This design was run with modified .lib files in place of the original ASAP7 PDK's. Gate delays, capacitances and power were changed (see the excerpt below), so these are not the results of the original ASAP7. The PDK's .lef, .gds and wire RC files are unchanged.

**src/rtl/uart_loopback_tester.sv**
```systemverilog
// uart_loopback_tester
//   Drives a byte sequence into a UART transmitter and checks each echoed
//   byte that comes back on the receiver side. One byte is outstanding at a
//   time. The run ends on the last echo or when an echo does not arrive in time.
//
// Optional feature macro: UART_TESTER_LFSR_EN
//   Defined     : pattern is an 8-bit Fibonacci LFSR (x^8+x^6+x^5+x^4+1),
//                 seeded with SEED (8'h00 is replaced by 8'h01).
//   Not defined : pattern is SEED + k (mod 256).
//
// Ports
//   clk, reset        clock, asynchronous active-high reset
//   i_start           one-cycle pulse, starts a run when not busy
//   o_tx_data         byte to transmit
//   o_tx_data_valid   o_tx_data valid, held until accepted
//   i_tx_ready        transmitter accepts when high together with valid
//   i_rx_data         received byte
//   i_rx_data_valid   one-cycle strobe qualifying i_rx_data
//   o_busy            run in progress
//   o_done            run finished, held until the next start
//   o_pass            valid with o_done: no errors and no timeout
//   o_err_count       mismatches + unsolicited bytes + timeouts, saturating
//   o_timeout         sticky, echo wait exceeded TIMEOUT_CYCLES
module uart_loopback_tester #(
  parameter int unsigned NUM_BYTES      = 256,
  parameter int unsigned TIMEOUT_CYCLES = 50000,
  parameter logic [7:0]  SEED           = 8'h00,
  parameter int unsigned ERR_W          = 16
) (
  input  logic             clk,
  input  logic             reset,
  input  logic             i_start,
  output logic [7:0]       o_tx_data,
  output logic             o_tx_data_valid,
  input  logic             i_tx_ready,
  input  logic [7:0]       i_rx_data,
  input  logic             i_rx_data_valid,
  output logic             o_busy,
  output logic             o_done,
  output logic             o_pass,
  output logic [ERR_W-1:0] o_err_count,
  output logic             o_timeout
);

  localparam int unsigned IDX_W = 16;
  localparam int unsigned TMO_W = (TIMEOUT_CYCLES > 1) ? $clog2(TIMEOUT_CYCLES) : 1;
  localparam logic [IDX_W-1:0] LAST_IDX = IDX_W'(NUM_BYTES - 1);
  localparam logic [TMO_W-1:0] TMO_LAST = TMO_W'(TIMEOUT_CYCLES - 1);

`ifdef UART_TESTER_LFSR_EN
  // An all-zero LFSR never leaves zero, so a zero seed is bumped to 1.
  localparam logic [7:0] PAT_INIT = (SEED == 8'h00) ? 8'h01 : SEED;
`else
  localparam logic [7:0] PAT_INIT = SEED;
`endif

  typedef enum logic [1:0] {
    S_IDLE,
    S_SEND,
    S_WAIT_ECHO,
    S_DONE
  } state_e;

  state_e             state_q, state_d;
  logic [7:0]         pat_q, pat_d;
  logic [7:0]         exp_q, exp_d;
  logic [IDX_W-1:0]   idx_q, idx_d;
  logic [TMO_W-1:0]   tmo_q, tmo_d;
  logic [ERR_W-1:0]   err_q, err_d;
  logic               timeout_q, timeout_d;
  logic               pass_q, pass_d;
  logic               busy_q, busy_d;
  logic               done_q, done_d;
  logic [7:0]         tx_data_q, tx_data_d;
  logic               tx_valid_q, tx_valid_d;

  // Next pattern byte after an echo.
  function automatic logic [7:0] pat_next(input logic [7:0] p);
`ifdef UART_TESTER_LFSR_EN
    return {p[6:0], p[7] ^ p[5] ^ p[4] ^ p[3]};
`else
    return p + 8'h01;
`endif
  endfunction

  // Saturating error increment.
  function automatic logic [ERR_W-1:0] err_inc(input logic [ERR_W-1:0] e);
    return (&e) ? e : e + ERR_W'(1);
  endfunction

  // State and datapath registers.
  always_ff @(posedge clk or posedge reset) begin
    if (reset) begin
      state_q    <= S_IDLE;
      pat_q      <= 8'h00;
      exp_q      <= 8'h00;
      idx_q      <= '0;
      tmo_q      <= '0;
      err_q      <= '0;
      timeout_q  <= 1'b0;
      pass_q     <= 1'b0;
      busy_q     <= 1'b0;
      done_q     <= 1'b0;
      tx_data_q  <= 8'h00;
      tx_valid_q <= 1'b0;
    end else begin
      state_q    <= state_d;
      pat_q      <= pat_d;
      exp_q      <= exp_d;
      idx_q      <= idx_d;
      tmo_q      <= tmo_d;
      err_q      <= err_d;
      timeout_q  <= timeout_d;
      pass_q     <= pass_d;
      busy_q     <= busy_d;
      done_q     <= done_d;
      tx_data_q  <= tx_data_d;
      tx_valid_q <= tx_valid_d;
    end
  end

  // Next-state and output logic.
  always_comb begin
    state_d    = state_q;
    pat_d      = pat_q;
    exp_d      = exp_q;
    idx_d      = idx_q;
    tmo_d      = tmo_q;
    err_d      = err_q;
    timeout_d  = timeout_q;
    pass_d     = pass_q;
    busy_d     = busy_q;
    done_d     = done_q;
    tx_data_d  = tx_data_q;
    tx_valid_d = tx_valid_q;

    case (state_q)
      // IDLE and DONE both (re)start a run; stray strobes are ignored here.
      S_IDLE, S_DONE: begin
        if (i_start) begin
          state_d    = S_SEND;
          idx_d      = '0;
          err_d      = '0;
          timeout_d  = 1'b0;
          pass_d     = 1'b0;
          pat_d      = PAT_INIT;
          busy_d     = 1'b1;
          done_d     = 1'b0;
          tx_valid_d = 1'b1;
          tx_data_d  = PAT_INIT;
        end
      end

      S_SEND: begin
        // No byte is outstanding here, so any strobe is unsolicited.
        if (i_rx_data_valid) begin
          err_d = err_inc(err_q);
        end
        if (tx_valid_q && i_tx_ready) begin
          tx_valid_d = 1'b0;
          exp_d      = tx_data_q;
          tmo_d      = '0;
          state_d    = S_WAIT_ECHO;
        end
      end

      S_WAIT_ECHO: begin
        tmo_d = tmo_q + TMO_W'(1);
        // A strobe in the final cycle wins over the timeout.
        if (i_rx_data_valid) begin
          if (i_rx_data != exp_q) begin
            err_d = err_inc(err_q);
          end
          pat_d = pat_next(pat_q);
          idx_d = idx_q + IDX_W'(1);
          if (idx_q == LAST_IDX) begin
            state_d = S_DONE;
            busy_d  = 1'b0;
            done_d  = 1'b1;
            pass_d  = (err_d == '0) && !timeout_q;
          end else begin
            state_d    = S_SEND;
            tx_valid_d = 1'b1;
            tx_data_d  = pat_d;
          end
        end else if (tmo_q == TMO_LAST) begin
          timeout_d = 1'b1;
          err_d     = err_inc(err_q);
          state_d   = S_DONE;
          busy_d    = 1'b0;
          done_d    = 1'b1;
          pass_d    = 1'b0;
        end
      end

      default: begin
        state_d = S_IDLE;
      end
    endcase
  end

  assign o_tx_data       = tx_data_q;
  assign o_tx_data_valid = tx_valid_q;
  assign o_busy          = busy_q;
  assign o_done          = done_q;
  assign o_pass          = pass_q;
  assign o_err_count     = err_q;
  assign o_timeout       = timeout_q;

endmodule

```
**config.mk**
```make
export PLATFORM = asap7
export DESIGN_NAME = uart_loopback_tester
export DESIGN_NICKNAME = d
export VERILOG_FILES = /design/src/rtl/uart_loopback_tester.sv
export SDC_FILE = /design/constraint.sdc
export NUM_CORES = 1
export LEC_CHECK = 0
export BC_NLDM_LIB_FILES = /design/modified/asap7sc7p5t_AO_RVT_FF_nldm_211120.lib /design/modified/asap7sc7p5t_INVBUF_RVT_FF_nldm_220122.lib /design/modified/asap7sc7p5t_OA_RVT_FF_nldm_211120.lib /design/modified/asap7sc7p5t_SIMPLE_RVT_FF_nldm_211120.lib /design/modified/asap7sc7p5t_SEQ_RVT_FF_nldm_220123.lib
export BUFFER_PORTS_ARGS = -buffer_cell BUFx4_ASAP7_75t_R
export CAP_MARGIN = 20
export CORE_MARGIN = 0.75
export CORE_UTILIZATION = 55
export CORNER = BC
export DETAILED_ROUTE_END_ITERATION = 10
export GPL_ROUTABILITY_DRIVEN = 0
export GPL_TIMING_DRIVEN = 1
export PLACE_DENSITY = 0.9
export SYNTH_ARGS = -nofsm -noshare
export SYNTH_HDL_FRONTEND = slang
export SYNTH_SLANG_ARGS = --single-unit
```
**constraint.sdc**
```tcl
# times in ps, capacitances in fF
create_clock -name clk -period 250 [get_ports clk]
set_input_delay 12.5 -clock clk [delete_from_list [all_inputs] [get_ports clk]]
set_output_delay 12.5 -clock clk [all_outputs]
set_load 10 [all_outputs]
```
**asap7_excerpts/config.mk**
```make
# Excerpt of asap7/config.mk
# The design's config.mk overrides what is set with ?=.
export DONT_USE_CELLS          = *x1p*_ASAP7* *xp*_ASAP7*
export DONT_USE_CELLS          += SDF* ICG*
export IO_PLACER_H             ?= M4
export IO_PLACER_V             ?= M5
export MIN_ROUTING_LAYER       ?= M2
export MIN_CLK_ROUTING_LAYER   ?= M4
export MAX_ROUTING_LAYER       ?= M7
```
**asap7_excerpts/tech.lef**
```lef
# Excerpt of asap7/lef/asap7_tech_1x_201209.lef
LAYER M1
  TYPE ROUTING ;
  DIRECTION VERTICAL ;
  PITCH 0.036 ;
  WIDTH 0.018 ;
END M1
LAYER M2
  TYPE ROUTING ;
  DIRECTION HORIZONTAL ;
  WIDTH 0.018 ;
  PITCH 0.045 0.036 ;
END M2
LAYER M3
  TYPE ROUTING ;
  DIRECTION VERTICAL ;
  PITCH 0.036 ;
  WIDTH 0.018 ;
END M3
LAYER M4
  TYPE ROUTING ;
  DIRECTION HORIZONTAL ;
  PITCH 0.048 ;
  WIDTH 0.024 ;
END M4
LAYER M5
  TYPE ROUTING ;
  DIRECTION VERTICAL ;
  PITCH 0.048 ;
  WIDTH 0.024 ;
END M5
LAYER M6
  TYPE ROUTING ;
  DIRECTION HORIZONTAL ;
  PITCH 0.064 ;
  WIDTH 0.032 ;
END M6
LAYER M7
  TYPE ROUTING ;
  DIRECTION VERTICAL ;
  PITCH 0.064 ;
  WIDTH 0.032 ;
  TYPE ROUTING ;
  DIRECTION VERTICAL ;
END M7
# Excerpt of asap7/lef/asap7sc7p5t_28_R_1x_220121a.lef
SITE asap7sc7p5t
  CLASS CORE ;
  SIZE 0.054 BY 0.270 ;
END asap7sc7p5t
```
**asap7_excerpts/setRC.tcl**
```tcl
# Excerpt of asap7/setRC.tcl
# Resistance in kohm and capacitance in fF, per um of wire. Final timing uses extracted values instead.
set_layer_rc -layer M2 -resistance 4.62311E-02 -capacitance 1.84542E-01
set_layer_rc -layer M3 -resistance 3.63251E-02 -capacitance 1.53955E-01
set_layer_rc -layer M4 -resistance 2.03083E-02 -capacitance 1.89434E-01
set_layer_rc -layer M5 -resistance 1.93005E-02 -capacitance 1.71593E-01
set_layer_rc -layer M6 -resistance 1.18619E-02 -capacitance 1.76146E-01
set_layer_rc -layer M7 -resistance 1.25311E-02 -capacitance 1.47030E-01
set_wire_rc -signal -resistance 3.23151E-02 -capacitance 1.73323E-01
set_wire_rc -clock -resistance 5.13971E-02 -capacitance 1.44549E-01
```
**asap7_excerpts/modified/cells.lib**
```liberty
/* modified .lib: these are not the original PDK's values */
/* Excerpt of the modified library that the flow read. Cells: for some kinds of gate, the type with
   the most instances after synthesis (run 1). It also covers part of the worst setup path after
   synthesis (run 1). Some of that path's arcs have their delay table, with only the index points
   near the path's slews and loads. Where several tables fit an arc's edges, the slowest sets its
   delay; tables that set no delay on this path are left out. Further tables are examples, with
   their first few index points only. Units and nominal conditions, the same in each file, are given
   once. Other cells, attributes and tables are omitted. */
/* /design/modified/asap7sc7p5t_AO_RVT_FF_nldm_211120.lib (modified) */
library (asap7sc7p5t_AO_RVT_FF_nldm_211120) {
  delay_model : table_lookup;
  capacitive_load_unit (1,ff);
  leakage_power_unit : "1pW";
  time_unit : "1ps";
  voltage_unit : "1V";
  input_threshold_pct_fall : 50;
  input_threshold_pct_rise : 50;
  nom_voltage : 0.77;
  output_threshold_pct_fall : 50;
  output_threshold_pct_rise : 50;
  slew_lower_threshold_pct_fall : 10;
  slew_lower_threshold_pct_rise : 10;
  slew_upper_threshold_pct_fall : 90;
  slew_upper_threshold_pct_rise : 90;
  lu_table_template (delay_template_7x7_x1) {
    variable_1 : input_net_transition;
    variable_2 : total_output_net_capacitance;
  }
  power_lut_template (power_template_7x7_x1) {
    variable_1 : input_transition_time;
    variable_2 : total_output_net_capacitance;
  }
  cell (AO21x1_ASAP7_75t_R) {
    area : 0.08748;
    leakage_power () {
      value : 168.131;
    }
    pin (Y) {
      direction : output;
      function : "(A1 * A2) + (B)";
      timing () {
        related_pin : "A1";
        timing_sense : positive_unate;
        timing_type : combinational;
        cell_rise (delay_template_7x7_x1) {
          index_1 ("5, 10, 20");
          index_2 ("0.72, 1.44, 2.88");
          values ( \
            "8.73691, 10.3487, 13.2356", \
            "9.35901, 10.9734, 13.8565", \
            "10.389, 12.0329, 14.9467" \
          );
        }
      }
      internal_power () {
        related_pin : "B";
        when : "(!A1 * !A2)";
        rise_power (power_template_7x7_x1) {
          index_1 ("5, 10");
          index_2 ("0.72, 1.44");
          values ( \
            "0.140756, 0.147378", \
            "0.133998, 0.139447" \
          );
        }
      }
    }
    pin (A1) {
      direction : input;
      capacitance : 0.948612;
    }
    pin (A2) {
      direction : input;
      capacitance : 0.970285;
    }
    pin (B) {
      direction : input;
      capacitance : 0.970728;
    }
  }
}
/* /design/modified/asap7sc7p5t_INVBUF_RVT_FF_nldm_220122.lib (modified) */
library (asap7sc7p5t_INVBUF_RVT_FF_nldm_211120) {
  lu_table_template (delay_template_7x7_x1) {
    variable_1 : input_net_transition;
    variable_2 : total_output_net_capacitance;
  }
  cell (BUFx2_ASAP7_75t_R) {
    area : 0.0729;
    leakage_power () {
      value : 91.3275;
    }
    pin (Y) {
      direction : output;
      function : "A";
      timing () {
        related_pin : "A";
        timing_sense : positive_unate;
        timing_type : combinational;
        cell_rise (delay_template_7x7_x1) {
          index_1 ("5, 10, 20");
          index_2 ("1.44, 2.88, 5.76");
          values ( \
            "9.75308, 11.5108, 14.6276", \
            "10.925, 12.6782, 15.797", \
            "13.0019, 14.7442, 17.855" \
          );
        }
      }
    }
    pin (A) {
      direction : input;
      capacitance : 0.69245;
    }
  }
  cell (INVx1_ASAP7_75t_R) {
    area : 0.04374;
    leakage_power () {
      value : 40.7702;
    }
    pin (Y) {
      direction : output;
      function : "!A";
      timing () {
        related_pin : "A";
        timing_sense : negative_unate;
        timing_type : combinational;
        cell_rise (delay_template_7x7_x1) {
          index_1 ("5, 10, 20");
          index_2 ("0.72, 1.44, 2.88");
          values ( \
            "4.53029, 6.25288, 9.62597", \
            "5.8195, 7.71972, 11.0776", \
            "7.64398, 10.168, 14.1454" \
          );
        }
      }
    }
    pin (A) {
      direction : input;
      capacitance : 0.74525;
    }
  }
}
/* /design/modified/asap7sc7p5t_OA_RVT_FF_nldm_211120.lib (modified) */
library (asap7sc7p5t_OA_RVT_FF_nldm_211120) {
  lu_table_template (delay_template_7x7_x1) {
    variable_1 : input_net_transition;
    variable_2 : total_output_net_capacitance;
  }
  power_lut_template (power_template_7x7_x1) {
    variable_1 : input_transition_time;
    variable_2 : total_output_net_capacitance;
  }
  cell (OA21x2_ASAP7_75t_R) {
    area : 0.10206;
    leakage_power () {
      value : 185.877;
    }
    pin (Y) {
      direction : output;
      function : "(A1 * B) + (A2 * B)";
      internal_power () {
        related_pin : "B";
        when : "(!A1 * A2)";
        rise_power (power_template_7x7_x1) {
          index_1 ("5, 10, 20");
          index_2 ("1.44, 2.88");
          values ( \
            "0.33165, 0.346998", \
            "0.322638, 0.336968", \
            "0.315373, 0.325628" \
          );
        }
      }
    }
    pin (A1) {
      direction : input;
      capacitance : 0.946086;
    }
    pin (A2) {
      direction : input;
      capacitance : 0.99219;
    }
    pin (B) {
      direction : input;
      capacitance : 0.973571;
    }
  }
  cell (OAI21x1_ASAP7_75t_R) {
    area : 0.11664;
    pin (Y) {
      direction : output;
      function : "(!A1 * !A2) + (!B)";
      timing () {
        related_pin : "B";
        timing_sense : negative_unate;
        timing_type : combinational;
        when : "(!A1 * A2)";
        cell_rise (delay_template_7x7_x1) {
          index_1 ("5, 10, 20");
          index_2 ("0.72, 1.44, 2.88");
          values ( \
            "3.838, 4.71253, 6.43708", \
            "4.90481, 6.01587, 7.85567", \
            "6.38283, 7.89407, 10.2978" \
          );
        }
      }
    }
    pin (A1) {
      direction : input;
      capacitance : 1.89599;
    }
    pin (A2) {
      direction : input;
      capacitance : 1.65075;
    }
    pin (B) {
      direction : input;
      capacitance : 2.1097;
    }
  }
}
/* /design/modified/asap7sc7p5t_SIMPLE_RVT_FF_nldm_211120.lib (modified) */
library (asap7sc7p5t_SIMPLE_RVT_FF_nldm_250407) {
  lu_table_template (delay_template_7x7) {
    variable_1 : input_net_transition;
    variable_2 : total_output_net_capacitance;
  }
  cell (AND3x1_ASAP7_75t_R) {
    area : 0.08748;
    cell_leakage_power : 82.5373;
    leakage_power () {
      value : 82.5373;
    }
    pin (Y) {
      direction : output;
      function : "(A * B * C)";
      timing () {
        related_pin : "A";
        timing_sense : positive_unate;
        timing_type : combinational;
        cell_rise (delay_template_7x7) {
          index_1 ("5, 10, 20");
          index_2 ("0.72, 1.44");
          values ( \
            "11.0637, 12.8619", \
            "11.9458, 13.7339", \
            "13.6942, 15.4917" \
          );
        }
      }
    }
    pin (A) {
      direction : input;
      capacitance : 0.829719;
    }
    pin (B) {
      direction : input;
      capacitance : 0.777808;
    }
    pin (C) {
      direction : input;
      capacitance : 0.81968;
    }
  }
  cell (MAJx2_ASAP7_75t_R) {
    area : 0.13122;
    cell_leakage_power : 190.632;
    leakage_power () {
      value : 190.632;
    }
    pin (Y) {
      direction : output;
      function : "(A * B) + (A * C) + (B * C)";
      timing () {
        related_pin : "A";
        timing_sense : positive_unate;
        timing_type : combinational;
        cell_rise (delay_template_7x7) {
          index_1 ("5, 10");
          index_2 ("1.44, 2.88");
          values ( \
            "18.5878, 21.4636", \
            "20.2033, 23.0747" \
          );
        }
      }
    }
    pin (A) {
      direction : input;
      capacitance : 0.838313;
    }
    pin (B) {
      direction : input;
      capacitance : 1.58839;
    }
    pin (C) {
      direction : input;
      capacitance : 1.36787;
    }
  }
  cell (NAND2x1_ASAP7_75t_R) {
    area : 0.08748;
    cell_leakage_power : 96.3901;
    leakage_power () {
      value : 96.3901;
    }
    pin (Y) {
      direction : output;
      function : "(!A) + (!B)";
      timing () {
        related_pin : "A";
        timing_sense : negative_unate;
        timing_type : combinational;
        cell_rise (delay_template_7x7) {
          index_1 ("5, 10");
          index_2 ("0.72, 1.44");
          values ( \
            "6.2815, 7.90333", \
            "7.60912, 9.24064" \
          );
        }
      }
    }
    pin (A) {
      direction : input;
      capacitance : 1.54294;
    }
    pin (B) {
      direction : input;
      capacitance : 1.54519;
    }
  }
  cell (NOR2x1_ASAP7_75t_R) {
    area : 0.08748;
    cell_leakage_power : 44.9554;
    leakage_power () {
      value : 44.9554;
    }
    pin (Y) {
      direction : output;
      function : "(!A * !B)";
      timing () {
        related_pin : "A";
        timing_sense : negative_unate;
        timing_type : combinational;
        cell_rise (delay_template_7x7) {
          index_1 ("5, 10, 20");
          index_2 ("0.72, 1.44");
          values ( \
            "7.82545, 10.0042", \
            "9.23107, 11.4793", \
            "11.042, 13.7225" \
          );
        }
      }
    }
    pin (A) {
      direction : input;
      capacitance : 1.08944;
    }
    pin (B) {
      direction : input;
      capacitance : 1.10419;
    }
  }
  cell (OR2x6_ASAP7_75t_R) {
    area : 0.17496;
    pin (Y) {
      direction : output;
      function : "(A) + (B)";
      timing () {
        related_pin : "B";
        timing_sense : positive_unate;
        timing_type : combinational;
        cell_fall (delay_template_7x7) {
          index_1 ("20, 40");
          index_2 ("5.76, 11.52, 23.04");
          values ( \
            "23.9224, 27.1993, 32.7001", \
            "27.8116, 31.1491, 36.7153" \
          );
        }
      }
    }
    pin (A) {
      direction : input;
      capacitance : 1.49137;
    }
    pin (B) {
      direction : input;
      capacitance : 1.485;
    }
  }
  cell (OR3x1_ASAP7_75t_R) {
    area : 0.08748;
    cell_leakage_power : 139.061;
    leakage_power () {
      value : 139.061;
    }
    pin (Y) {
      direction : output;
      function : "(A) + (B) + (C)";
    }
    pin (A) {
      direction : input;
      capacitance : 0.875951;
    }
    pin (B) {
      direction : input;
      capacitance : 0.821671;
    }
    pin (C) {
      direction : input;
      capacitance : 0.865999;
    }
  }
  cell (OR4x2_ASAP7_75t_R) {
    area : 0.11664;
    pin (Y) {
      direction : output;
      function : "(A) + (B) + (C) + (D)";
      timing () {
        related_pin : "C";
        timing_sense : positive_unate;
        timing_type : combinational;
        cell_fall (delay_template_7x7) {
          index_1 ("20, 40");
          index_2 ("2.88, 5.76");
          values ( \
            "37.0467, 42.2917", \
            "40.4303, 45.6838" \
          );
        }
      }
    }
    pin (A) {
      direction : input;
      capacitance : 0.880317;
    }
    pin (B) {
      direction : input;
      capacitance : 0.82272;
    }
    pin (C) {
      direction : input;
      capacitance : 0.819655;
    }
    pin (D) {
      direction : input;
      capacitance : 0.843818;
    }
  }
  cell (OR5x1_ASAP7_75t_R) {
    area : 0.11664;
    pin (Y) {
      direction : output;
      function : "(A) + (B) + (C) + (D) + (E)";
      timing () {
        related_pin : "E";
        timing_sense : positive_unate;
        timing_type : combinational;
        cell_fall (delay_template_7x7) {
          index_1 ("10, 20, 40");
          index_2 ("1.44, 2.88");
          values ( \
            "35.5111, 40.6736", \
            "36.968, 42.1233", \
            "39.3605, 44.5211" \
          );
        }
      }
    }
    pin (A) {
      direction : input;
      capacitance : 0.760236;
    }
    pin (B) {
      direction : input;
      capacitance : 0.700121;
    }
    pin (C) {
      direction : input;
      capacitance : 0.697435;
    }
    pin (D) {
      direction : input;
      capacitance : 0.697979;
    }
    pin (E) {
      direction : input;
      capacitance : 0.75261;
    }
  }
  cell (OR5x2_ASAP7_75t_R) {
    area : 0.13122;
    pin (Y) {
      direction : output;
      function : "(A) + (B) + (C) + (D) + (E)";
      timing () {
        related_pin : "E";
        timing_sense : positive_unate;
        timing_type : combinational;
        cell_fall (delay_template_7x7) {
          index_1 ("10, 20, 40, 80");
          index_2 ("1.44, 2.88, 5.76, 11.52");
          values ( \
            "39.629, 43.2119, 48.9314, 58.1752", \
            "41.0687, 44.6497, 50.3752, 59.6173", \
            "43.5211, 47.094, 52.8211, 62.0677", \
            "46.9459, 50.6032, 56.4196, 65.7553" \
          );
        }
      }
    }
    pin (A) {
      direction : input;
      capacitance : 0.760132;
    }
    pin (B) {
      direction : input;
      capacitance : 0.700208;
    }
    pin (C) {
      direction : input;
      capacitance : 0.697542;
    }
    pin (D) {
      direction : input;
      capacitance : 0.697376;
    }
    pin (E) {
      direction : input;
      capacitance : 0.75362;
    }
  }
  cell (TIEHIx1_ASAP7_75t_R) {
    area : 0.04374;
    cell_leakage_power : 1.79888;
    leakage_power () {
      value : 1.79888;
    }
    pin (H) {
      direction : output;
      function : "1";
    }
  }
  cell (XOR2x2_ASAP7_75t_R) {
    area : 0.16038;
    cell_leakage_power : 203.459;
    leakage_power () {
      value : 203.459;
    }
    pin (Y) {
      direction : output;
      function : "(A * !B) + (!A * B)";
      timing () {
        related_pin : "A";
        timing_sense : non_unate;
        timing_type : combinational;
        cell_rise (delay_template_7x7) {
          index_1 ("5, 10, 20");
          index_2 ("1.44, 2.88");
          values ( \
            "18.7767, 20.8782", \
            "19.9694, 22.0742", \
            "22.0438, 24.1503" \
          );
        }
      }
    }
    pin (A) {
      direction : input;
      capacitance : 1.37424;
    }
    pin (B) {
      direction : input;
      capacitance : 1.4928;
    }
  }
}
/* /design/modified/asap7sc7p5t_SEQ_RVT_FF_nldm_220123.lib (modified) */
library (asap7sc7p5t_SEQ_RVT_FF_nldm_220123) {
  lu_table_template (delay_template_7x7) {
    variable_1 : input_net_transition;
    variable_2 : total_output_net_capacitance;
  }
  power_lut_template (passive_power_template_7x1) {
    variable_1 : input_transition_time;
  }
  cell (DFFASRHQNx1_ASAP7_75t_R) {
    area : 0.37908;
    leakage_power () {
      value : 327.954;
    }
    pin (QN) {
      direction : output;
      function : "IQN";
      timing () {
        related_pin : "CLK";
        timing_sense : non_unate;
        timing_type : rising_edge;
        cell_fall (delay_template_7x7) {
          index_1 ("5, 10, 20");
          index_2 ("2.88, 5.76");
          values ( \
            "50.0296, 60.3372", \
            "51.6751, 61.9796", \
            "54.676, 64.9811" \
          );
        }
      }
    }
    pin (CLK) {
      direction : input;
      capacitance : 0.578625;
      internal_power () {
        when : "(!D * !RESETN * !SETN * !QN)";
        rise_power (passive_power_template_7x1) {
          index_1 ("5, 10");
          values ( \
            "0.36126, 0.356033" \
          );
        }
      }
    }
    pin (D) {
      direction : input;
      capacitance : 0.716943;
    }
    pin (RESETN) {
      direction : input;
      capacitance : 0.923345;
    }
    pin (SETN) {
      direction : input;
      capacitance : 1.33913;
    }
    ff (IQN,IQNN) {
      clear : "!SETN";
      clocked_on : "CLK";
      next_state : "!D";
      preset : "!RESETN";
    }
  }
}
```
The following results are with the modified .lib, not the original.
* Yosys cells after proc, flatten, opt, wreduce, memory -nomap -nowiden
Cells that the tools add are included.
** Word-level totals
- Flip-flop bits (word level) :: 79
- Input bits :: 13
- Output and inout port bits :: 29
- Word-level logic and storage cells :: 93
** Operators by class
- $add $sub $neg :: 4
- Eq/ne operators :: 15
- Multiplexer cells :: 44
- Reduce and logical (&&, ||, !) cells :: 18
** Operators with widths (count)
- $mux W16 :: 10
- $pmux W16 S2 :: 2
- $add A16 B1 Y16 const B :: 3
- $pmux W16 S3 :: 1
- $mux W8 :: 4
- $pmux W8 S2 :: 2
- $eq A16 B16 Y1 const B :: 1
- $eq A16 B8 Y1 const B :: 1
- $logic_not A16 Y1 :: 1
- $reduce_and A16 Y1 :: 1
- $reduce_and A4 Y1 :: 4
- $mux W1 :: 14
- $ne A2 B2 Y1 const B :: 7
- $mux W2 :: 5
- $reduce_and A3 Y1 :: 3
- $add A8 B1 Y8 const B :: 1
- $ne A8 B8 Y1 :: 1
- $pmux W1 S2 :: 4
- $ne A3 B3 Y1 const B :: 2
- $pmux W2 S3 :: 1
- $eq A2 B2 Y1 const B :: 2
- $reduce_and A2 Y1 :: 2
- $reduce_bool A2 Y1 :: 2
- $pmux W1 S3 :: 1
- other kinds (5) :: 6

* Logic depth before layout (Yosys ltp)
Gate-level depths: netlist (run 1).
- Word-level depth :: 10
- Depth in mapped cells :: 10

* Worst setup path after synthesis (run 1)
OpenSTA, ideal clock, no wires.
- Path type :: register to register
- Start :: reg tmo_q[2]
- End :: reg tmo_q[15]
- Arrival :: 266.7 ps
- Path slack :: -33.0 ps
- Cell stages (with the launch flop) :: 7
- Buffers on the path :: 0
- Path through :: DFFASRHQNx1 -> OR4x2 -> OR5x2 -> OR5x2 -> OR2x6 -> OR5x1 -> OAI21x1
** Between the ends
- Cells in the longest elaborated chain, start to end :: 2
** Ends and longest elaborated chain
- from (decl) :: line 68 : logic [TMO_W-1:0] tmo_q, tmo_d;
- from (signal assigned) :: line 111 : tmo_q <= tmo_d;
- $add A16 B1 Y16 :: line 168 : tmo_d = tmo_q + TMO_W'(1);
- $pmux W16 S2 :: line 137 : case (state_q)
No other way between the ends.
A chain may end at the register's enable or synchronous reset.

* Worst setup path in the final report (run 1)
- Start :: reg err_q[0] (netlist: o_err_count[0])
- End :: reg err_q[4] (netlist: o_err_count[4])
** Between the ends
- Cells in the longest elaborated chain, start to end :: 7
** Ends and longest elaborated chain
- from (decl) :: line 69 : logic [ERR_W-1:0] err_q, err_d;
- from (signal assigned) :: line 112 : err_q <= err_d;
- $add A16 B1 Y16 or $reduce_and A16 Y1 (tied branches) :: line 88 : return (&e) ? e : e + ERR_W'(1);
- $mux W16 * :: line 88
- $mux W16 :: line 171 : if (i_rx_data != exp_q) begin
- $mux W16 :: line 170 : if (i_rx_data_valid) begin
- $mux W16 :: line 137
- $mux W16 :: line 170
- $pmux W16 S3 * :: line 137
Mark *: on every way between the ends. The rest lies on a longest branch, timed or not. The select of a mux whose other input is x is not followed.

* Cells and area after synthesis (run 1), for the excerpt's cell types
** Instances and area
- DFFASRHQNx1 :: count 79, area 29.947 um^2
- INVx1 :: count 54, area 2.362 um^2
- AO21x1 :: count 49, area 4.287 um^2
- OA21x2 :: count 37, area 3.776 um^2
- OAI21x1 :: count 31, area 3.616 um^2
- BUFx2 :: count 29, area 2.114 um^2
- NAND2x1 :: count 28, area 2.449 um^2
- AND3x1 :: count 23, area 2.012 um^2
- OR3x1 :: count 18, area 1.575 um^2
- XOR2x2 :: count 15, area 2.406 um^2
- NOR2x1 :: count 12, area 1.050 um^2
- OR5x1 :: count 9, area 1.050 um^2
- OR4x2 :: count 3, area 0.350 um^2
- MAJx2 :: count 2, area 0.262 um^2
- OR5x2 :: count 2, area 0.262 um^2
- OR2x6 :: count 1, area 0.175 um^2
- TIEHIx1 :: count 1, area 0.044 um^2
- types not in the excerpt (22) :: count 109, area 12.028 um^2
- all cells :: count 502, area 69.765 um^2

* Slew, load and delay along the worst setup path after synthesis (run 1)
OpenSTA, ideal clock, no wires.
** Launch
- Path type :: register to register
- Clock arrival at the launching flip-flop :: 0.0 ps
** Arcs
- DFFASRHQNx1 :: arc CLK->QN, edge in and out rise->fall, slew at the input 0.0 ps, load capacitance 4.88 fF, arc delay 55.6 ps
- OR4x2 :: arc C->Y, edge in and out fall->fall, slew at the input 38.9 ps, load capacitance 4.81 fF, arc delay 43.8 ps
- OR5x2 :: arc E->Y, edge in and out fall->fall, slew at the input 21.1 ps, load capacitance 5.93 fF, arc delay 50.8 ps
- OR5x2 :: arc E->Y, edge in and out fall->fall, slew at the input 26.2 ps, load capacitance 4.11 fF, arc delay 47.8 ps
- OR2x6 :: arc B->Y, edge in and out fall->fall, slew at the input 21.3 ps, load capacitance 6.08 fF, arc delay 24.4 ps
- OR5x1 :: arc E->Y, edge in and out fall->fall, slew at the input 11.8 ps, load capacitance 2.11 fF, arc delay 38.2 ps
- OAI21x1 :: arc B->Y, edge in and out fall->rise, slew at the input 19.0 ps, load capacitance 0.72 fF, arc delay 6.2 ps
** At the end point
- Arrival :: 266.7 ps
- Data required time :: 233.7 ps
- Path slack :: -33.0 ps

The following results are with the modified .lib, not the original.
==> results of run 1 <==
[worst max-delay path, cell delays in order (launching register included)]
cell and delay (ps):
DFFASRHQNx1 48, OR5x1 47, OR3x2 32, BUFx3 14, OR3x1 23, BUFx3 18
AO21x1 12, OA211x2 24, AOI211x1 8
[power breakdown]
part | internal (mW) | switching (mW)
Clock | 0.141 | 0.180
Sequential | 0.487 | 0.0728
Combinational | 0.545 | 0.768
Total | 1.17 | 1.02
[logic make-up (layout without fill, tap and decap cells)]
kind of cell             after synthesis  count (layout)  share of synthesized area (%)
AO/OA/AOI/OAI                        154             154                           23.5
XOR/XNOR                              20              20                           4.60
adder cells (fa/ha/maj)                2               2                          0.376
buffers and inverters                 93             171                           7.75
flip-flops                            79              79                           42.9
other                                  1              79                         0.0627
AND/OR/NAND/NOR                      153             153                           20.8
[per-layer routing]
layer	vias up	wire length [µm]	track usage, %
M3	339	700	22.2
M2	2888	464	23.1
M4	40	128	2.20
M5	0	29	3.14
M7	-	0	0
M1	1971	-	-
M6	0	0	0
[synthesized netlist by cell type, types with 9 or more instances]
library cell  number  area, µm²
AND4x1            10       1.02
OR5x1              9       1.05
AND3x1            23       2.01
OR3x1             18       1.57
OR4x1             10       1.02
AO21x1            49       4.29
AND2x2            21       1.84
BUFx2             29       2.11
NAND2x1           28       2.45
OAI21x1           31       3.62
AOI21x1            9       1.05
NOR2x1            12       1.05
DFFASRHQNx1       79       29.9
XOR2x2            15       2.41
OA21x2            37       3.78
AO32x1            12       1.40
INVx1             54       2.36
[what timing repair did]
action	in CTS	in global routing
endpoints found under the hold margin	24	0
endpoints found under the setup margin	0	0
gates resized for setup	0	0
hold buffers	4	0
[state kept, by name, summed over array words and instances (netlist names)]
register	count
o_pass	1
o_tx_data	8
exp_q	8
idx_q	16
state_q	2
o_done	1
o_err_count	16
pat_q	8
o_timeout	1
o_tx_data_valid	1
o_busy	1
tmo_q	16
[worst min path at each step]
stage,start,to,slack (ps),cells past startpoint
2_1_floorplan,i_tx_ready,state_q[1],17,2
3_3_place_gp,reset,o_err_count[14],29,2
3_5_place_dp,reset,o_err_count[13],29,2
4_1_cts,i_rx_data_valid,o_err_count[4],3,3
5_1_grt,i_rx_data_valid,o_err_count[4],3,3
6_report,i_start,o_timeout,5,4
[stage by stage]
step	cell area (µm²)	utilization (%)	power (mW)
global route	83.7	67.3	2.26
global placement	81.7	65.7	1.85
detailed placement	81.7	65.7	1.87
floorplan	73.2	-	1.71
CTS	83.7	67.3	2.19
finish	83.7	67.3	2.19
[cell type report]
type | count | area share (%)
Clock buffer | 14 | 1.90
Clock inverter | 2 | 0.192
Inverter | 55 | 2.94
Multi-Input combinational cell | 329 | 41.0
Sequential cell | 79 | 35.8
Tap cell | 82 | 2.86
Tie cell | 79 | 4.13
Timing Repair Buffer | 100 | 11.2
[layout by cell type, fill, tap and decap left out, types with 2 or more instances in the layout]
master,n
BUFx8,3
NAND2x1,28
OR4x1,10
BUFx2,6
INVx3,2
XOR2x2,15
DFFASRHQNx1,79
AND4x1,10
BUFx4,50
OR5x1,9
AO21x1,49
OR5x2,2
TIEHIx1,79
AND5x1,4
OAI21x1,31
OR4x2,3
BUFx3,54
XNOR2x2,5
AO221x1,2
OR3x4,2
MAJx2,2
AOI21x1,9
OA21x2,37
NOR2x1,12
INVx1,52
OR2x4,2
AND2x2,21
OR2x2,7
AND3x1,23
AO32x1,12
OA211x2,5
OAI22x1,5
INVx2,2
OR3x1,18
==> impl_results.md, run 1 <==
* Dpl cells at a little over 700
* Type of the worst min-delay path: in -> reg
* First drt pass iteration count at 4
* Die Area at ~160 µm²
* R2r worst-path depth at 8
* FF-to-FF Start: o_err_count[0]
* Worst hold slack at roughly 5.2 ps
* Global-route wire length before repair at approximately 2200 µm
* Measured slew at the worst slew-check pin at roughly 84 ps
* Clock transition at the registers of the reported paths at 16 ps
* CP Launch Type: register
* Period minus WS final at 242 ps
* Row count at 41
* Detail Route Antenna Nets at 0
* Area growth syn-to-layout at 20.0%
* Leakage at 68.5 nW
* Multi-input gate area at approximately 34 µm²
* Hold Vio Cnt, Final at 0
* Post-synthesis cell type count at 39
* I/O pins at 42
* Maximum Capacitance Violations at 0
* H-tree depth at 3
* Setup Viol. Count Final at 0
* Fin crit share at 96.6%
* Synth Instances at approximately 500
* Non-Filler Instances at 740
* Skew-Pair Late Insertion Delay at approximately 38 ps
* Mapped Avg Cell Area at about 0.14 µm²
* Storage element area at approximately 30 µm²
* Largest net degree at the start of global routing at 57
* Cell Area, Synth at 69.8 µm²
* PortBufs at 41
* Slew Limit Fails at 0
* Sequential fraction of the synthesis area at 42.9%
* WL final at 1320 µm
* Crit. Startpoint: o_err_count[0]
* Initial Util at 56.1%
* WL/cell at ~1.8 µm
* Via count of the routed design at about 5200
* CTS max path bufs at 2
* TritonCTS clock tree: built
* Reg2reg end: o_err_count[4]
* #FFs+latches synth at slightly below 80
* Diode count at 0
* Place WS at ~13 ps
* CP max FO at 12
* Fillers at around 620
* Core box area at 124 µm²
* Ys Warns at 1
* Status: complete, no violations
* Asr flop ratio synth at 100%
* Die height at about 13 µm
* Setup Crit Path Kind: reg -> reg
* CTS root buf: BUFx4
* Upper clock frequency limit at around 4100 MHz
* Global Route Usage Sum at approximately 10%
* DRC at 0
* Worst setup path end: o_err_count[4]
* Critical Path AT at between 200 and 300 ps
* Peak VDD IR at ~13000 µV
* Required time of the critical path at about 270 ps
* Clock Skews at approximately 2.7 ps
* Worst setup margin at roughly 8.4 ps
* Initial DRC count at between 150 and 200
* Num CTS Buffers at 9
* Nets at between 600 and 700
* Setup Total Neg Slack at 0 ps
* Worst setup EP type: register
* Die X at about 13 µm
* RSZ-0062 raised after global routing: false
* Sink Count at a little under 80
* R2R setup slack at 8 ps
* Vias in the first global route at between 4000 and 5000
* PwrDens at 26200 mW/mm²
* Slew headroom at 73.9%
* Grt ovf at 0
* Detailed Place HPWL at slightly above 1000 µm
* Layout cell share with drive strength beyond 1 at between 30% and 40%
* Setup bufs post-CTS at 0
* DR vias/cell at between 7 and 8
* Most used DFF post-synth: DFFASRHQNx1
No activity file was read; power rests on OpenSTA's default activity.
==> run 2: changes to the inputs <==
ABC_AREA = 1   (was not set)
CORE_MARGIN = 1   (was 0.75)
The following results are with the modified .lib, not the original.
==> impl_results.md, run 2 <==
* Status: finished, violations left
* Failing checks: negative hold slack
* Hold Vio Cnt, Final at 4
* Worst setup path end: o_err_count[2]
* Synth Instances at 564
* WL final at approximately 1400 µm
* Clock transition at the registers of the reported paths at about 15 ps
* Die Area at about 180 µm²
* Worst setup margin at around 16 ps
* CTS max path bufs at 2
* Place WS at 20.7 ps
* Nets at between 700 and 800
* Most frequent cells in the layout: INVx1, DFFASRHQNx1, TIEHIx1
* Mapped Avg Cell Area at approximately 0.13 µm²
* Area leader, netlist: DFFASRHQNx1
* H-tree depth at 3
* Detail Route Antenna Nets at 0
* Top-count cell post-synth: INVx1
* PortBufs at 41
* M2 wire length at 474 µm
* Vias in the first global route at between 5000 and 6000
* Clock Skews at 2.96 ps
* Peak VDD IR at around 7500 µV
* Global Route Usage Sum at 9.92%
* Slew headroom at roughly 60%
* Maximum Capacitance Violations at 0
* Sequential fraction of the synthesis area at between 40% and 50%
* Cell Area, Synth at approximately 73 µm²
* CP Launch Type: register
* Asr flop ratio synth at 100%
* Via count of the routed design at about 5500
* WL/cell at ~1.8 µm
* Largest net degree at the start of global routing at 80
* Detailed Place HPWL at 1060 µm
* Fillers at around 650
* I/O pins at 42
* Measured slew at the worst slew-check pin at ~130 ps
* Area growth syn-to-layout at 16.0%
* Final core utilization at between 60% and 70%
* Most common cell after layout, fill and taps aside: INVx1
* R2r worst-path depth at 9
* Fin crit share at between 90% and 100%
* Worst setup EP type: register
* Crit. Startpoint: state_q[1]
* Core box area at about 130 µm²
* Initial Util at a little under three fifths
* Top cells by count, synth: INVx1, DFFASRHQNx1, AO21x1
* Top-area cell type share of the netlist area at about two fifths
* Slew Limit Fails at 0
* TritonCTS clock tree: built
* Total power at ~2.5 mW
* Storage element area at between 20 and 30 µm²
* Setup Crit Path Kind: reg -> reg
* DRC at 0
* Die X at around 14 µm
* Worst hold slack at -6.44 ps
* Die height at between 10 and 15 µm
* Area contributors post-synth: DFFASRHQNx1, AO21x1, AND3x1, NOR2x1, INVx1
* Row count at 42
* Post-synthesis cell type count at 36
* Upper clock frequency limit at between 4000 and 5000 MHz
* CTS root buf: BUFx4
* DR vias/cell at between 6 and 7
* Routed wl M3 at roughly 760 µm
* RSZ-0062 raised after global routing: false
* CP max FO at 19
* Setup bufs post-CTS at 0
* Layout cell share with drive strength beyond 1 at 26.4%
* Type of the worst min-delay path: in -> async
* Diode count at 0
* Post-cts sizing count at 0
* Critical Path AT at between 200 and 300 ps
* Setup Total Neg Slack at 0 ps
* First drt pass iteration count at 4
* Required time of the critical path at ~270 ps
* Global-route wire length before repair at about 2400 µm
* Reg2reg end: o_err_count[2]
* Skew-Pair Late Insertion Delay at ~38 ps
* DR WL M4 at between 150 and 200 µm
* Period minus WS final at approximately 230 ps
* #FFs+latches synth at between 70 and 80
* Multi-input gate area at roughly 37 µm²
* Most used DFF post-synth: DFFASRHQNx1
* Setup Viol. Count Final at 0
* Ys Warns at 1
* Grt ovf at 0
* Initial DRC count at between 100 and 150
* Sink Count at 79
* Leakage at about 66 nW
* Num CTS Buffers at 9
* R2R setup slack at about 16 ps
* FF-to-FF Start: state_q[1]
* PwrDens at 29700 mW/mm²
==> run 2: changes by cell type after synthesis, moves of 8 or more <==
cell and change:
OR3x1 -17, AOI21x1 +13, OAI21x1 -22, OR4x1 -10, OA21x2 -19, OA22x2 +8, NOR2x1 +43, BUFx2 -16
AND3x1 +35, INVx1 +36, AO21x1 +18, OR5x1 -9, AND2x2 +18
==> run 2: report_power, final <==
group	total [mW]	switching, mW	leakage [nW]	internal, mW
clock network	0.329	0.181	1.50	0.148
logic	1.60	0.988	50.2	0.614
registers	0.598	0.0972	14.2	0.500
total	2.53	1.27	65.9	1.26
==> run 2: routing by layer <==
metal  share of wire [%]  track usage, %
M3                    53            21.7
M2                    33            21.8
M7                     0               0
M5                   2.3            2.15
M4                    12            2.47
M6                     0               0
==> run 2: how the worst min path moves through the flow <==
stage / start / endpoint / slack, ps / depth (start not counted)
global placement: reset / o_err_count[6] / 34 / 3
global route: reset / exp_q[4] / 0.08 / 4
detailed placement: reset / exp_q[4] / 36 / 3
CTS: reset / exp_q[4] / 4 / 4
finish: reset / exp_q[4] / -6 / 4
floorplan: i_start / state_q[0] / 31 / 2
==> run 2: cell families after synthesis <==
kind of cell,Yosys count,share of synthesized area [%]
flops,79,40.8
other cells,1,0.0595
xor+xnor,19,4.15
simple gates,204,25.5
compound gates,148,21.2
buf+inv,113,8.28
==> run 2: cell type report <==
cell class | count | area share, %
clock buffer | 12 | 1.83
clock inverter | 2 | 0.188
inverter | 95 | 4.98
multi-input combinational | 371 | 43.9
sequential | 79 | 35.1
tap | 84 | 2.87
tie | 79 | 4.05
timing repair buffer | 60 | 7.05
==> run 2: critical path, cell delays in order (launching register included) <==
cell	delay, ps
DFFASRHQNx1	54
INVx2	17
AND2x4	20
INVx2	7
OR2x2	23
AND2x2	18
INVx1	32
BUFx3	19
AO21x1	10
OA22x2	14
==> run 2: repair_timing <==
| item | in CTS | in global routing |
|---|---|---|
| hold buffers | 1 | 0 |
| endpoints found under the hold margin | 49 | 0 |
| endpoints found under the setup margin | 0 | 0 |
==> run 2: stage by stage <==
step / instance area, µm² / hold WS (ps) / instances
5_1_grt: 85.2 / 0.0818 / 782
3_3_place_gp: 83.4 / 34.4 / 767
6_report: 85.2 / -6.44 / 782
3_5_place_dp: 83.4 / 35.5 / 767
2_1_floorplan: 76.9 / 30.7 / 642
4_1_cts: 85.2 / 4.00 / 782
==> run 3: changes to the inputs <==
PLACE_DENSITY = 0.79   (was 0.9)
The following results are with the modified .lib, not the original.
==> impl_results.md, run 3 (synthesized netlist as in run 2, its figures left out) <==
* Status: complete, no violations
* Setup Viol. Count Final at 0
* Initial DRC count at between 100 and 150
* Maximum Capacitance Violations at 0
* I/O pins at 42
* Critical-path top delay cell: DFFASRHQNx1
* Setup Total Neg Slack at 0 ps
* RSZ-0062 raised after global routing: false
* CP Launch Type: register
* CTS root buf: BUFx4
* Area post-placement at between 80 and 90 µm²
* Detailed Place HPWL at around 1100 µm
* Leakage at ~66 nW
* Type of the worst min-delay path: in -> async
* TritonCTS clock tree: built
* DR WL M4 at ~140 µm
* Sink Count at 79
* Global Route Usage Sum at 9.80%
* WL/cell at 1.81 µm
* Hold Vio Cnt, Final at 0
* Worst Path Buf+Inv at 2
* Die X at 13.6 µm
* Via count of the routed design at between 5000 and 6000
* PwrDens at slightly below 30000 mW/mm²
* Final core utilization at around two thirds
* Setup Crit Path Kind: reg -> reg
* Slew Limit Fails at 0
* Initial Util at between 50 and 60%
* Peak VDD IR at 9190 µV
* Required time of the critical path at roughly 270 ps
* Measured slew at the worst slew-check pin at between 90 and 100 ps
* Most frequent cells in the layout: INVx1, DFFASRHQNx1, TIEHIx1
* Cell chain of the critical path: INVx2 -> AND2x4 -> INVx2 -> OR2x2 -> AND2x4 -> AND3x1 -> AND3x1 -> AND3x1 -> AO21x1 -> AND3x1
* Post-cts sizing count at 0
* Worst hold slack at roughly 7.6 ps
* First drt pass iteration count at 4
* Row count at 42
* Post-route cell area at 85.4 µm²
* Die height at ~14 µm
* Upper clock frequency limit at roughly 4200 MHz
* Global-route wire length before repair at ~2300 µm
* Clock Skews at between 3 and 4 ps
* H-tree depth at 3
* Skew-Pair Late Insertion Delay at roughly 38 ps
* Period minus WS final at 238 ps
* Die Area at around 180 µm²
* Detail Route Antenna Nets at 0
* Clock transition at the registers of the reported paths at around 16 ps
* DRC at 0
* CTS max path bufs at 2
* M2 wire length at 524 µm
* Slew headroom at approximately 71%
* Critical path's top delay family: simple AND/OR/NAND/NOR gates
* CP max FO at 19
* DR vias/cell at 6.87
* Num CTS Buffers at 9
* Vias in the first global route at between 4000 and 5000
* Layout cell share with drive strength beyond 1 at a little over a quarter
* Fin crit share at 95.0%
* Most common cell after layout, fill and taps aside: INVx1
* Area growth syn-to-layout at 16.2%
* Critical Path AT at between 200 and 300 ps
* Largest net degree at the start of global routing at 54
* Core box area at between 100 and 150 µm²
* PortBufs at 41
* WL final at around 1400 µm
* Grt ovf at 0
* Routed wl M3 at around 720 µm
* Nets at between 700 and 800
* Worst path max stage delay at 54 ps
* Diode count at 0
* Most frequent CP cell: AND3x1
* Worst setup EP type: register
run 3: final cells by class:
cell class                      instances  area (µm²)
Tap cell                               84        2.45
Clock buffer                           13        1.57
Inverter                               95        4.24
Multi-Input combinational cell        371        37.4
Timing Repair Buffer                   61        6.02
Fill cell                             685        45.1
Tie cell                               79        3.46
Clock inverter                          3       0.292
Sequential cell                        79        29.9
run 3: report_power, final:
group / switching [mW] / internal [mW] / total [mW] / leakage (nW)
clock: 0.196 / 0.150 / 0.346 / 1.61
combinational: 0.981 / 0.611 / 1.59 / 50.1
sequential: 0.0965 / 0.500 / 0.596 / 14.2
run 3: per-layer routing:
| metal | vias up | part of all wire (%) | track usage, % |
|---|---|---|---|
| M1 | 2044 | - | - |
| M2 | 2962 | 37 | 22.9 |
| M3 | 348 | 51 | 20.1 |
| M6 | 0 | 0 | 0 |
| M4 | 37 | 10 | 1.88 |
| M7 | - | 0 | 0 |
| M5 | 0 | 2.4 | 3.00 |
run 3: stage by stage:
step / std cells / setup slack (ps) / power (mW)
after global placement: 767 / 22.3 / 2.17
after floorplan: 642 / 22.7 / 1.97
after CTS: 785 / 12.5 / 2.53
after global routing: 785 / 4.34 / 2.61
after detailed placement: 767 / 15.8 / 2.19
final: 785 / 12.5 / 2.53
run 3: final timing paths:
check / from / depth (start not counted) / slack, ps / to
worst max-delay path: state_q[1] / 10 / 12 / idx_q[13]
worst min-delay path: reset / 4 / 8 / exp_q[6]
worst max register to register: state_q[1] / 10 / 12 / idx_q[13]
worst min register to register: idx_q[6] / 1 / 42 / idx_q[6]
max in group asynchronous: reset / 5 / 175 / idx_q[5]
min in group clk: i_start / 3 / 8 / state_q[0]
run 3: what timing repair did:
action / CTS / global route
endpoints found under the hold margin: 26 / 0
setup endpoints to repair: 0 / 0
setup buffers: 0 / 0
hold buffers: 2 / 0
run 3: worst register-to-register path, delay by kind of cell (launching register included):
kind,cells,stage delay [ps]
flip-flops,1,54
buffers and inverters,2,24
AND/OR/NAND/NOR,7,135
AO/OA/AOI/OAI,1,11
